$ cat src/rtl/updown_counter_param_if.sv
// Control/status bundle for updown_counter_param.
// UPDOWN_COUNTER_STICKY_EN adds the ovf_clr/sticky pair.
interface updown_counter_param_if #(
    parameter int unsigned WIDTH  = 4,
    parameter int unsigned STEP_W = 2
);
    logic              en;
    logic              load;
    logic [WIDTH-1:0]  d;
    logic              updown;
    logic [STEP_W-1:0] step;
    logic              sat;
    logic [WIDTH-1:0]  count;
    logic              tc;
    logic              ovf;
    logic              udf;
`ifdef UPDOWN_COUNTER_STICKY_EN
    logic              ovf_clr;
    logic              sticky;
`endif

`ifdef UPDOWN_COUNTER_STICKY_EN
    modport master (
        output en, load, d, updown, step, sat, ovf_clr,
        input  count, tc, ovf, udf, sticky
    );
    modport slave (
        input  en, load, d, updown, step, sat, ovf_clr,
        output count, tc, ovf, udf, sticky
    );
`else
    modport master (
        output en, load, d, updown, step, sat,
        input  count, tc, ovf, udf
    );
    modport slave (
        input  en, load, d, updown, step, sat,
        output count, tc, ovf, udf
    );
`endif
endinterface

$ cat src/rtl/updown_counter_param.sv
// Parametrised modulo up/down counter with step, wrap/saturate mode and ovf/udf pulses.
// Optional sticky overflow flag under UPDOWN_COUNTER_STICKY_EN.
module updown_counter_param #(
    parameter int unsigned WIDTH   = 4,
    parameter int unsigned MODULUS = 16,
    parameter int unsigned STEP_W  = 2
) (
    input  logic                  clk,
    input  logic                  rst,
    updown_counter_param_if.slave bus
);
    localparam int unsigned AW  = WIDTH + 1;
    localparam int unsigned MAX = MODULUS - 1;
    localparam logic [AW-1:0] MAX_X = AW'(MAX);
    localparam logic [AW-1:0] MOD_X = AW'(MODULUS);

    logic [WIDTH-1:0] count_q;
    logic [WIDTH-1:0] count_nxt;
    logic             ovf_q;
    logic             ovf_nxt;
    logic             udf_q;
    logic             udf_nxt;

    // One extra bit so count+step and count+MODULUS never truncate.
    logic [AW-1:0] cnt_x;
    logic [AW-1:0] step_x;
    logic [AW-1:0] d_x;
    logic [AW-1:0] up_sum;
    logic [AW-1:0] dn_wrap;

    assign cnt_x   = {1'b0, count_q};
    assign step_x  = AW'(bus.step);
    assign d_x     = {1'b0, bus.d};
    assign up_sum  = cnt_x + step_x;
    assign dn_wrap = cnt_x + MOD_X - step_x;

    // Next count and boundary-crossing flags; reset is applied in the register.
    always_comb begin
        count_nxt = count_q;
        ovf_nxt   = 1'b0;
        udf_nxt   = 1'b0;
        if (bus.load) begin
            count_nxt = (d_x > MAX_X) ? WIDTH'(MAX) : bus.d;
        end else if (bus.en) begin
            if (bus.updown) begin
                if (up_sum > MAX_X) begin
                    ovf_nxt   = 1'b1;
                    count_nxt = bus.sat ? WIDTH'(MAX) : WIDTH'(up_sum - MOD_X);
                end else begin
                    count_nxt = WIDTH'(up_sum);
                end
            end else begin
                if (cnt_x >= step_x) begin
                    count_nxt = WIDTH'(cnt_x - step_x);
                end else begin
                    udf_nxt   = 1'b1;
                    count_nxt = bus.sat ? '0 : WIDTH'(dn_wrap);
                end
            end
        end
    end

    always_ff @(posedge clk) begin
        if (rst) begin
            count_q <= '0;
            ovf_q   <= 1'b0;
            udf_q   <= 1'b0;
        end else begin
            count_q <= count_nxt;
            ovf_q   <= ovf_nxt;
            udf_q   <= udf_nxt;
        end
    end

    assign bus.count = count_q;
    assign bus.ovf   = ovf_q;
    assign bus.udf   = udf_q;
    assign bus.tc    = (bus.updown && (count_q == WIDTH'(MAX))) ||
                       (!bus.updown && (count_q == '0));

`ifdef UPDOWN_COUNTER_STICKY_EN
    logic sticky_q;

    // A set event on the same edge as ovf_clr wins.
    always_ff @(posedge clk) begin
        if (rst) begin
            sticky_q <= 1'b0;
        end else if (ovf_nxt || udf_nxt) begin
            sticky_q <= 1'b1;
        end else if (bus.ovf_clr) begin
            sticky_q <= 1'b0;
        end
    end

    assign bus.sticky = sticky_q;
`endif
endmodule

$ cat src/flat_wrapper.sv
// flat-port wrapper written by rule: the top's interface ports become plain ports
module updown_counter_param_flat 
#(
    parameter int unsigned WIDTH   = 4,
    parameter int unsigned MODULUS = 16,
    parameter int unsigned STEP_W  = 2
)
  (clk, rst, bus_en, bus_load, bus_d, bus_updown, bus_step, bus_sat, bus_count, bus_tc, bus_ovf, bus_udf);
  updown_counter_param_if #(.WIDTH(WIDTH), .STEP_W(STEP_W)) bus_i ();
  input  logic clk;
  input  logic rst;
  input wire logic [$bits(bus_i.en)-1:0] bus_en;
  input wire logic [$bits(bus_i.load)-1:0] bus_load;
  input wire logic [$bits(bus_i.d)-1:0] bus_d;
  input wire logic [$bits(bus_i.updown)-1:0] bus_updown;
  input wire logic [$bits(bus_i.step)-1:0] bus_step;
  input wire logic [$bits(bus_i.sat)-1:0] bus_sat;
  output wire logic [$bits(bus_i.count)-1:0] bus_count;
  output wire logic [$bits(bus_i.tc)-1:0] bus_tc;
  output wire logic [$bits(bus_i.ovf)-1:0] bus_ovf;
  output wire logic [$bits(bus_i.udf)-1:0] bus_udf;
  assign bus_i.en = bus_en;
  assign bus_i.load = bus_load;
  assign bus_i.d = bus_d;
  assign bus_i.updown = bus_updown;
  assign bus_i.step = bus_step;
  assign bus_i.sat = bus_sat;
  assign bus_count = bus_i.count;
  assign bus_tc = bus_i.tc;
  assign bus_ovf = bus_i.ovf;
  assign bus_udf = bus_i.udf;
  updown_counter_param #(.WIDTH(WIDTH), .MODULUS(MODULUS), .STEP_W(STEP_W)) u_core (.clk(clk), .rst(rst), .bus(bus_i));
endmodule
$ cat config.mk
export PLATFORM = ihp-sg13g2
export DESIGN_NAME = updown_counter_param_flat
export DESIGN_NICKNAME = d
export VERILOG_FILES = /design/src/rtl/updown_counter_param_if.sv /design/src/rtl/updown_counter_param.sv /design/src/flat_wrapper.sv
export SDC_FILE = /design/constraint.sdc
export NUM_CORES = 1
export LEC_CHECK = 0
export BUFFER_PORTS_ARGS = -buffer_cell sg13g2_buf_4
export CORE_AREA = 20 20 83 86
export DETAILED_ROUTE_END_ITERATION = 8
export DIE_AREA = 0 0 103 106
export HOLD_SLACK_MARGIN = 0.06
export PLACE_DENSITY = 0.5
export SLEW_MARGIN = 20
export SYNTH_ARGS = -nofsm -noshare
export SYNTH_HDL_FRONTEND = slang
export SYNTH_SLANG_ARGS = --single-unit
export TNS_END_PERCENT = 1
$ cat constraint.sdc
create_clock -name clk -period 1.3 [get_ports clk]
set_clock_uncertainty 0.05 [all_clocks]
set_input_delay 0.195 -clock clk [delete_from_list [all_inputs] [get_ports clk]]
set_output_delay 0.195 -clock clk [all_outputs]
set_load 0.01 [all_outputs]
==> flow_results.xml, run 1 <==
<?xml version="1.0" encoding="UTF-8"?>
<metrics>
  <group name="die">
    <metric name="chipWidth" unit="um">103</metric>
    <metric name="num_io_pins" unit="">19</metric>
    <metric name="placement_rows" unit="">16</metric>
    <metric name="fp.dieH" unit="um">106</metric>
    <metric name="core_region_area" unit="um^2">3770</metric>
    <metric name="design.die.area" unit="um^2">10900</metric>
    <metric name="floorplan.initialDensity" unit="">0.265</metric>
    <metric name="well_tap_count" unit="">0</metric>
  </group>
  <group name="flow_run">
    <metric name="max_cap_violations" unit="">0</metric>
  </group>
  <group name="drt">
    <metric name="postRouteWirelength" unit="um">2350</metric>
    <metric name="drt.antenna.violating_nets" unit="">0</metric>
    <metric name="post-route-drc-count" unit="">0</metric>
    <metric name="routed-via-count" unit="">634</metric>
    <metric name="route.detailed.vias_per_inst" unit="">5.56</metric>
    <metric name="drt-wirelength-per-cell" unit="um">20.6</metric>
    <metric name="drtPass1Iterations" unit="">3</metric>
    <metric name="initial_drt_markers" unit="">62</metric>
  </group>
  <group name="worst_setup_path">
    <metric name="worst_ep_required_time" unit="ns">1.28</metric>
    <metric name="startpoint_type" unit="">register</metric>
    <metric name="crit_path_max_delay_family" unit="">compound AO/OA/AOI/OAI gates</metric>
    <metric name="cpMaxStageDelayCell" unit="">sg13g2_dfrbpq_1</metric>
    <metric name="reg2reg_depth" unit="">6</metric>
    <metric name="crit_path_max_fanout" unit="">8</metric>
    <metric name="worst_setup_path_end_kind" unit="">register</metric>
    <metric name="critical_path_class" unit="">register to register</metric>
    <metric name="regToRegStartpoint" unit="">u_core.bus.count[0]</metric>
    <metric name="reg2reg_to" unit="">u_core.bus.count[2]</metric>
    <metric name="crit_chain" unit="">nand2b_2 &gt; o21ai_1 &gt; buf_2 &gt; a22oi_1 &gt; nand2b_1 &gt; a21o_1</metric>
    <metric name="r2r_slack" unit="ns">0.14</metric>
    <metric name="critical_path_cell_count" unit="">6</metric>
    <metric name="critical-path-max-stage-delay" unit="ns">0.25</metric>
    <metric name="arrival" unit="ns">1.14</metric>
    <metric name="cp_num_buf_inv" unit="">1</metric>
  </group>
  <group name="power">
    <metric name="ir_drop" unit="uV">1630</metric>
    <metric name="power_per_cell_area" unit="nW/um^2">368</metric>
    <metric name="totalPowerFinal" unit="uW">502</metric>
    <metric name="cellLeakagePower" unit="nW">156</metric>
  </group>
  <group name="cts">
    <metric name="cts.htree.levels" unit="">1</metric>
    <metric name="ctsHoldBuffers" unit="">0</metric>
    <metric name="clkLatencyLatePin" unit="ns">0.15</metric>
    <metric name="cts_max_path_buffers" unit="">2</metric>
    <metric name="cts.sinks" unit="">6</metric>
    <metric name="clock_tree_from_tritoncts" unit="">built</metric>
    <metric name="clock_pin_slew_on_the_worst_setup_and_hold_paths" unit="ns">0.05</metric>
    <metric name="cts_buffers" unit="">3</metric>
    <metric name="ctsRootBufferMaster" unit="">sg13g2_buf_2</metric>
  </group>
  <group name="final_layout">
    <metric name="layout.filler_cells" unit="">263</metric>
    <metric name="multiInputGateArea" unit="um^2">639</metric>
    <metric name="antenna-diode-count" unit="">0</metric>
    <metric name="layout-area-overhead-vs-synth" unit="%">36.3</metric>
    <metric name="layout.area.seq" unit="um^2">294</metric>
    <metric name="num-nets-final" unit="">128</metric>
    <metric name="fraction_of_final_layout_cells_with_drive_strength_greater_than_1" unit="">0.211</metric>
    <metric name="utilization" unit="">0.361</metric>
  </group>
  <group name="global_routing">
    <metric name="globalRoute.totalOverflow" unit="">0</metric>
    <metric name="grt.total_usage" unit="">0.0327</metric>
    <metric name="grt_pass1_wl" unit="um">3930</metric>
    <metric name="antenna_violations_before_repair" unit="">0</metric>
    <metric name="grt_max_degree" unit="">9</metric>
    <metric name="first_global_vias" unit="">676</metric>
  </group>
  <group name="placed_design">
    <metric name="gpl.final_weighted_congestion" unit="">0.508</metric>
    <metric name="port_buffers" unit="">18</metric>
    <metric name="place_hpwl" unit="um">1910</metric>
  </group>
  <group name="yosys">
    <metric name="yosys_warnings" unit="">1</metric>
    <metric name="synth_area" unit="um^2">1000</metric>
    <metric name="synthesis.area_per_instance" unit="um^2">12.0</metric>
    <metric name="postSynth.topFlopCell" unit="">sg13g2_dfrbpq_1</metric>
    <metric name="post_synth_inst_count" unit="">83</metric>
    <metric name="yosys_register_bits" unit="">6</metric>
    <metric name="netlist-cell-type-count" unit="">21</metric>
    <metric name="synth-seq-area-share" unit="">0.294</metric>
  </group>
  <group name="sta">
    <metric name="max_clock_freq" unit="GHz">0.863</metric>
    <metric name="setup_viol_count_final" unit="">0</metric>
    <metric name="fin_crit" unit="ns">1.16</metric>
    <metric name="report.final.hold_viol_count" unit="">0</metric>
    <metric name="fin_setup_tns" unit="ns">0</metric>
    <metric name="layout_worst_path_cycle_share" unit="">0.892</metric>
    <metric name="grt_setup_unrepaired" unit="">no</metric>
    <metric name="drv_fanout" unit="">0</metric>
    <metric name="slew_viol_final" unit="">0</metric>
    <metric name="worst_pin_slew" unit="ns">0.179</metric>
    <metric name="finalHoldWorstSlack" unit="ns">0.170</metric>
    <metric name="slew-limit-headroom" unit="">0.928</metric>
  </group>
  <group name="worst_hold_path">
    <metric name="timing.hold.worst.start" unit="">bus_updown</metric>
    <metric name="whs_endpoint" unit="">u_core.bus.ovf</metric>
    <metric name="hold_path.class" unit="">primary input to register</metric>
    <metric name="min_path_cells" unit="">3</metric>
  </group>
  <group name="outcome">
    <metric name="run_status" unit="">finished clean</metric>
  </group>
</metrics>
-- synth_stat cells (3+ instances only) --
| master | instances | area [um^2] |
|---|---|---|
| sg13g2_a21o_1 | 5 | 63.5 |
| sg13g2_a21oi_1 | 8 | 72.6 |
| sg13g2_buf_1 | 3 | 21.8 |
| sg13g2_dfrbpq_1 | 6 | 294 |
| sg13g2_inv_1 | 7 | 38.1 |
| sg13g2_nand2_1 | 9 | 65.3 |
| sg13g2_nand2b_1 | 4 | 36.3 |
| sg13g2_nand3_1 | 7 | 63.5 |
| sg13g2_nand4_1 | 6 | 65.3 |
| sg13g2_nor2_1 | 5 | 36.3 |
| sg13g2_nor3_1 | 5 | 45.4 |
| sg13g2_o21ai_1 | 5 | 45.4 |
| sg13g2_xnor2_1 | 3 | 43.5 |
-- cell type report --
| class | instances | share of cell area |
|---|---|---|
| Timing Repair Buffer | 26 | 0.236 |
| Sequential cell | 6 | 0.216 |
| Tie cell | 6 | 0.0320 |
| Clock buffer | 3 | 0.0200 |
| Inverter | 7 | 0.0280 |
| Multi-Input combinational cell | 66 | 0.469 |
-- where the power goes --
group	switching (mW)	internal (mW)	total [mW]
Clock	0.0442	0.0454	0.0897
Sequential	0.00958	0.263	0.273
Combinational	0.0693	0.0700	0.139
-- metal layers --
metal	share of wire	track usage	routed length (um)	vias up
Metal1	-	-	-	351
Metal2	0.53	0.0805	1230	273
Metal3	0.46	0.0540	1080	10
Metal4	0.014	0	32	0
Metal5	0	0	0	-
-- cells in the final DEF (no fill, tap or decap), types with 5 or more instances in the layout --
master and n:
sg13g2_inv_1 7, sg13g2_a21o_1 5, sg13g2_tiehi 6, sg13g2_nand4_1 6, sg13g2_nor3_1 5, sg13g2_nand2_1 9, sg13g2_buf_4 18, sg13g2_nand3_1 7
sg13g2_nor2_1 5, sg13g2_buf_1 7, sg13g2_dfrbpq_1 6, sg13g2_o21ai_1 5, sg13g2_a21oi_1 8
-- worst reg2reg max path: cells and delay by family (launching register included) --
| kind | cells | stage delay, ns |
|---|---|---|
| compound gates | 3 | 0.35 |
| flops | 1 | 0.25 |
| buf+inv | 1 | 0.14 |
| simple gates | 2 | 0.26 |
-- kinds of logic after synthesis --
family | after synthesis | synth area share
xor gates and xnor gates | 3 | 0.0436
DFF | 6 | 0.294
buffers and inverters | 10 | 0.0599
and+or+nand+nor | 43 | 0.392
AOI/OAI and AO/OA | 20 | 0.203
other | 1 | 0.00726
-- metrics by stage --
| step | cell area [um^2] | worst slack, ns | instances |
|---|---|---|---|
| 6_report | 1360 | 0.141 | 114 |
| 5_1_grt | 1360 | 0.0417 | 114 |
| 4_1_cts | 1350 | 0.122 | 112 |
| 3_5_place_dp | 1320 | 0.140 | 109 |
| 3_3_place_gp | 1320 | 0.112 | 109 |
| 2_1_floorplan | 1040 | 0.245 | 88 |
-- repair_timing --
item / CTS / global route
setup buffers: 0 / 2
setup endpoints to repair: 0 / 2
hold endpoints to repair: 0 / 0
resized for setup: 0 / 0
-- state kept, by name (all words and copies together) (netlist names) --
| name | flops |
|---|---|
| u_core.bus.count | 4 |
| u_core.bus.ovf | 1 |
| u_core.bus.udf | 1 |
-- worst max path at each step --
stage,start,endpoint,slack (ns)
after global routing,u_core.bus.count[0],u_core.bus.udf,0.04
after global placement,u_core.bus.count[0],u_core.bus.count[0],0.11
after detailed placement,u_core.bus.count[0],u_core.bus.count[0],0.14
final,u_core.bus.count[0],u_core.bus.count[2],0.14
after floorplan,u_core.bus.count[0],u_core.bus.count[0],0.25
after CTS,u_core.bus.count[0],u_core.bus.count[0],0.12
(Power assumes the default switching activity.)
==> run 2: changes to the inputs <==
--- a/config.mk
+++ b/config.mk
@@ -10,7 +10,7 @@
 export DETAILED_ROUTE_END_ITERATION = 8
 export DIE_AREA = 0 0 103 106
 export HOLD_SLACK_MARGIN = 0.06
-export PLACE_DENSITY = 0.5
+export PLACE_DENSITY = 0.52
 export SLEW_MARGIN = 20
 export SYNTH_ARGS = -nofsm -noshare
 export SYNTH_HDL_FRONTEND = slang
==> run 2 against run 1 <==
Via count is 0.95% higher. Sequential cell count stayed put. Hold slack worse by 0.010 ns. Count of clock-buffer cells in the layout did not move. Global-route usage is 0.096 points higher. Largest power group unchanged. Highest routed layer unchanged.
==> flow_results.xml, run 2 (synthesis gave the netlist of run 1 again) <==
<?xml version="1.0" encoding="UTF-8"?>
<metrics>
  <group name="drt">
    <metric name="postRouteWirelength" unit="um">2470</metric>
    <metric name="post-route-drc-count" unit="">0</metric>
    <metric name="initial_drt_markers" unit="">39</metric>
    <metric name="drt.antenna.violating_nets" unit="">0</metric>
    <metric name="drt-wirelength-per-cell" unit="um">22.0</metric>
    <metric name="route.detailed.vias_per_inst" unit="">5.71</metric>
    <metric name="routed-via-count" unit="">640</metric>
    <metric name="drtPass1Iterations" unit="">4</metric>
  </group>
  <group name="cts">
    <metric name="clkLatencyLatePin" unit="ns">0.15</metric>
    <metric name="cts.htree.levels" unit="">1</metric>
    <metric name="ctsHoldBuffers" unit="">0</metric>
    <metric name="cts_resized" unit="">0</metric>
    <metric name="cts_buffers" unit="">3</metric>
    <metric name="cts.sinks" unit="">6</metric>
    <metric name="cts_setup_buffers" unit="">0</metric>
    <metric name="cts_max_path_buffers" unit="">2</metric>
    <metric name="clock_pin_slew_on_the_worst_setup_and_hold_paths" unit="ns">0.05</metric>
    <metric name="clock_tree_from_tritoncts" unit="">built</metric>
    <metric name="ctsRootBufferMaster" unit="">sg13g2_buf_2</metric>
  </group>
  <group name="worst_setup_path">
    <metric name="worst_ep_required_time" unit="ns">1.30</metric>
    <metric name="startpoint_type" unit="">register</metric>
    <metric name="crit_path_max_fanout" unit="">8</metric>
    <metric name="arrival" unit="ns">1.19</metric>
    <metric name="worst_setup_path_end_kind" unit="">register</metric>
    <metric name="critical_path_class" unit="">register to register</metric>
  </group>
  <group name="placed_design">
    <metric name="place_hpwl" unit="um">1990</metric>
    <metric name="port_buffers" unit="">18</metric>
    <metric name="gpl.final_weighted_congestion" unit="">0.508</metric>
  </group>
  <group name="die">
    <metric name="fp.dieH" unit="um">106</metric>
    <metric name="core_region_area" unit="um^2">3770</metric>
    <metric name="well_tap_count" unit="">0</metric>
    <metric name="floorplan.initialDensity" unit="">0.265</metric>
    <metric name="design.die.area" unit="um^2">10900</metric>
    <metric name="chipWidth" unit="um">103</metric>
    <metric name="num_io_pins" unit="">19</metric>
    <metric name="placement_rows" unit="">16</metric>
  </group>
  <group name="final_layout">
    <metric name="layout-area-overhead-vs-synth" unit="%">34.7</metric>
    <metric name="layout.filler_cells" unit="">264</metric>
    <metric name="fraction_of_final_layout_cells_with_drive_strength_greater_than_1" unit="">0.205</metric>
    <metric name="utilization" unit="">0.357</metric>
    <metric name="antenna-diode-count" unit="">0</metric>
    <metric name="largest_reg_flops" unit="">4</metric>
    <metric name="final_cell_mix" unit="">sg13g2_buf_4, sg13g2_nand2_1, sg13g2_a21oi_1, sg13g2_nand3_1, sg13g2_inv_1</metric>
    <metric name="num-nets-final" unit="">126</metric>
    <metric name="layout.cells.most_common" unit="">sg13g2_buf_4</metric>
  </group>
  <group name="flow_run">
    <metric name="max_cap_violations" unit="">0</metric>
  </group>
  <group name="global_routing">
    <metric name="grt.total_usage" unit="">0.0336</metric>
    <metric name="first_global_vias" unit="">703</metric>
    <metric name="antenna_violations_before_repair" unit="">0</metric>
    <metric name="globalRoute.totalOverflow" unit="">0</metric>
    <metric name="grt_max_degree" unit="">9</metric>
    <metric name="grt_pass1_wl" unit="um">4000</metric>
  </group>
  <group name="sta">
    <metric name="fin_crit" unit="ns">1.19</metric>
    <metric name="layout_worst_path_cycle_share" unit="">0.919</metric>
    <metric name="drv_fanout" unit="">0</metric>
    <metric name="max_clock_freq" unit="GHz">0.837</metric>
    <metric name="setup_viol_count_final" unit="">0</metric>
    <metric name="slew_viol_final" unit="">0</metric>
    <metric name="worst_pin_slew" unit="ns">0.255</metric>
    <metric name="fin_setup_tns" unit="ns">0</metric>
    <metric name="report.final.hold_viol_count" unit="">0</metric>
    <metric name="slew-limit-headroom" unit="">0.898</metric>
    <metric name="grt_setup_unrepaired" unit="">no</metric>
  </group>
  <group name="worst_hold_path">
    <metric name="hold_path.class" unit="">primary input to register</metric>
  </group>
  <group name="power">
    <metric name="p_comb_frac" unit="">0.272</metric>
    <metric name="cellLeakagePower" unit="nW">155</metric>
    <metric name="power_frac_clock" unit="">0.188</metric>
    <metric name="power_per_cell_area" unit="nW/um^2">376</metric>
    <metric name="ir_drop" unit="uV">1260</metric>
    <metric name="switching_power" unit="uW">129</metric>
    <metric name="power.share.switching" unit="">0.255</metric>
    <metric name="power_frac_seq" unit="">0.539</metric>
    <metric name="cellInternalPower" unit="uW">377</metric>
  </group>
  <group name="outcome">
    <metric name="run_status" unit="">finished clean</metric>
  </group>
</metrics>
run 2: metrics by stage:
step	total power [mW]	area (um^2)	hold WS, ns	cells	worst slack (ns)
finish	0.506	1350	0.159	112	0.105
global route	0.533	1350	0.164	112	0.0376
CTS	0.509	1350	0.158	112	0.119
detailed placement	0.413	1320	0.323	109	0.139
global placement	0.413	1320	0.316	109	0.130
floorplan	0.349	1040	0.255	88	0.245
run 2: power by group through the flow:
| stage | Clock [mW] | Combinational [mW] | Sequential, mW |
|---|---|---|---|
| final | 0.0953 | 0.138 | 0.273 |
| after detailed placement | 0 | 0.137 | 0.276 |
| after CTS | 0.0979 | 0.138 | 0.273 |
| after global routing | 0.107 | 0.151 | 0.274 |
| after floorplan | 0 | 0.0715 | 0.277 |
| after global placement | 0 | 0.137 | 0.276 |
run 2: metal layers:
metal	GRT usage	wire length (um)	vias to the layer above
Metal1	-	-	346
Metal2	0.0851	1270	288
Metal3	0.0540	1160	6
Metal4	0	34	0
Metal5	0	0	-
run 2: cell type report:
class,count,area [um^2],area share
tie,6,43.5,0.0323
inverter,7,38.1,0.0283
multi-input combinational,66,639,0.474
clock buffer,3,27.2,0.0202
timing repair buffer,24,305,0.226
sequential,6,294,0.218
run 2: path summary, 6_finish.rpt:
| check | from | to | slack, ns | depth (start not counted) |
|---|---|---|---|---|
| worst min register to register | u_core.bus.count[3] | u_core.bus.count[3] | 0.32 | 2 |
| worst min-delay path | bus_updown | u_core.bus.ovf | 0.16 | 3 |
| worst max register to register | u_core.bus.count[0] | u_core.bus.count[0] | 0.11 | 5 |
| worst max-delay path | u_core.bus.count[0] | u_core.bus.count[0] | 0.11 | 5 |
run 2: worst max-delay path, stage by stage (launching register included):
cell	delay (ns)
sg13g2_dfrbpq_1	0.25
sg13g2_nand2b_2	0.17
sg13g2_o21ai_1	0.24
sg13g2_nand4_1	0.17
sg13g2_nor2b_1	0.11
sg13g2_a21o_1	0.10
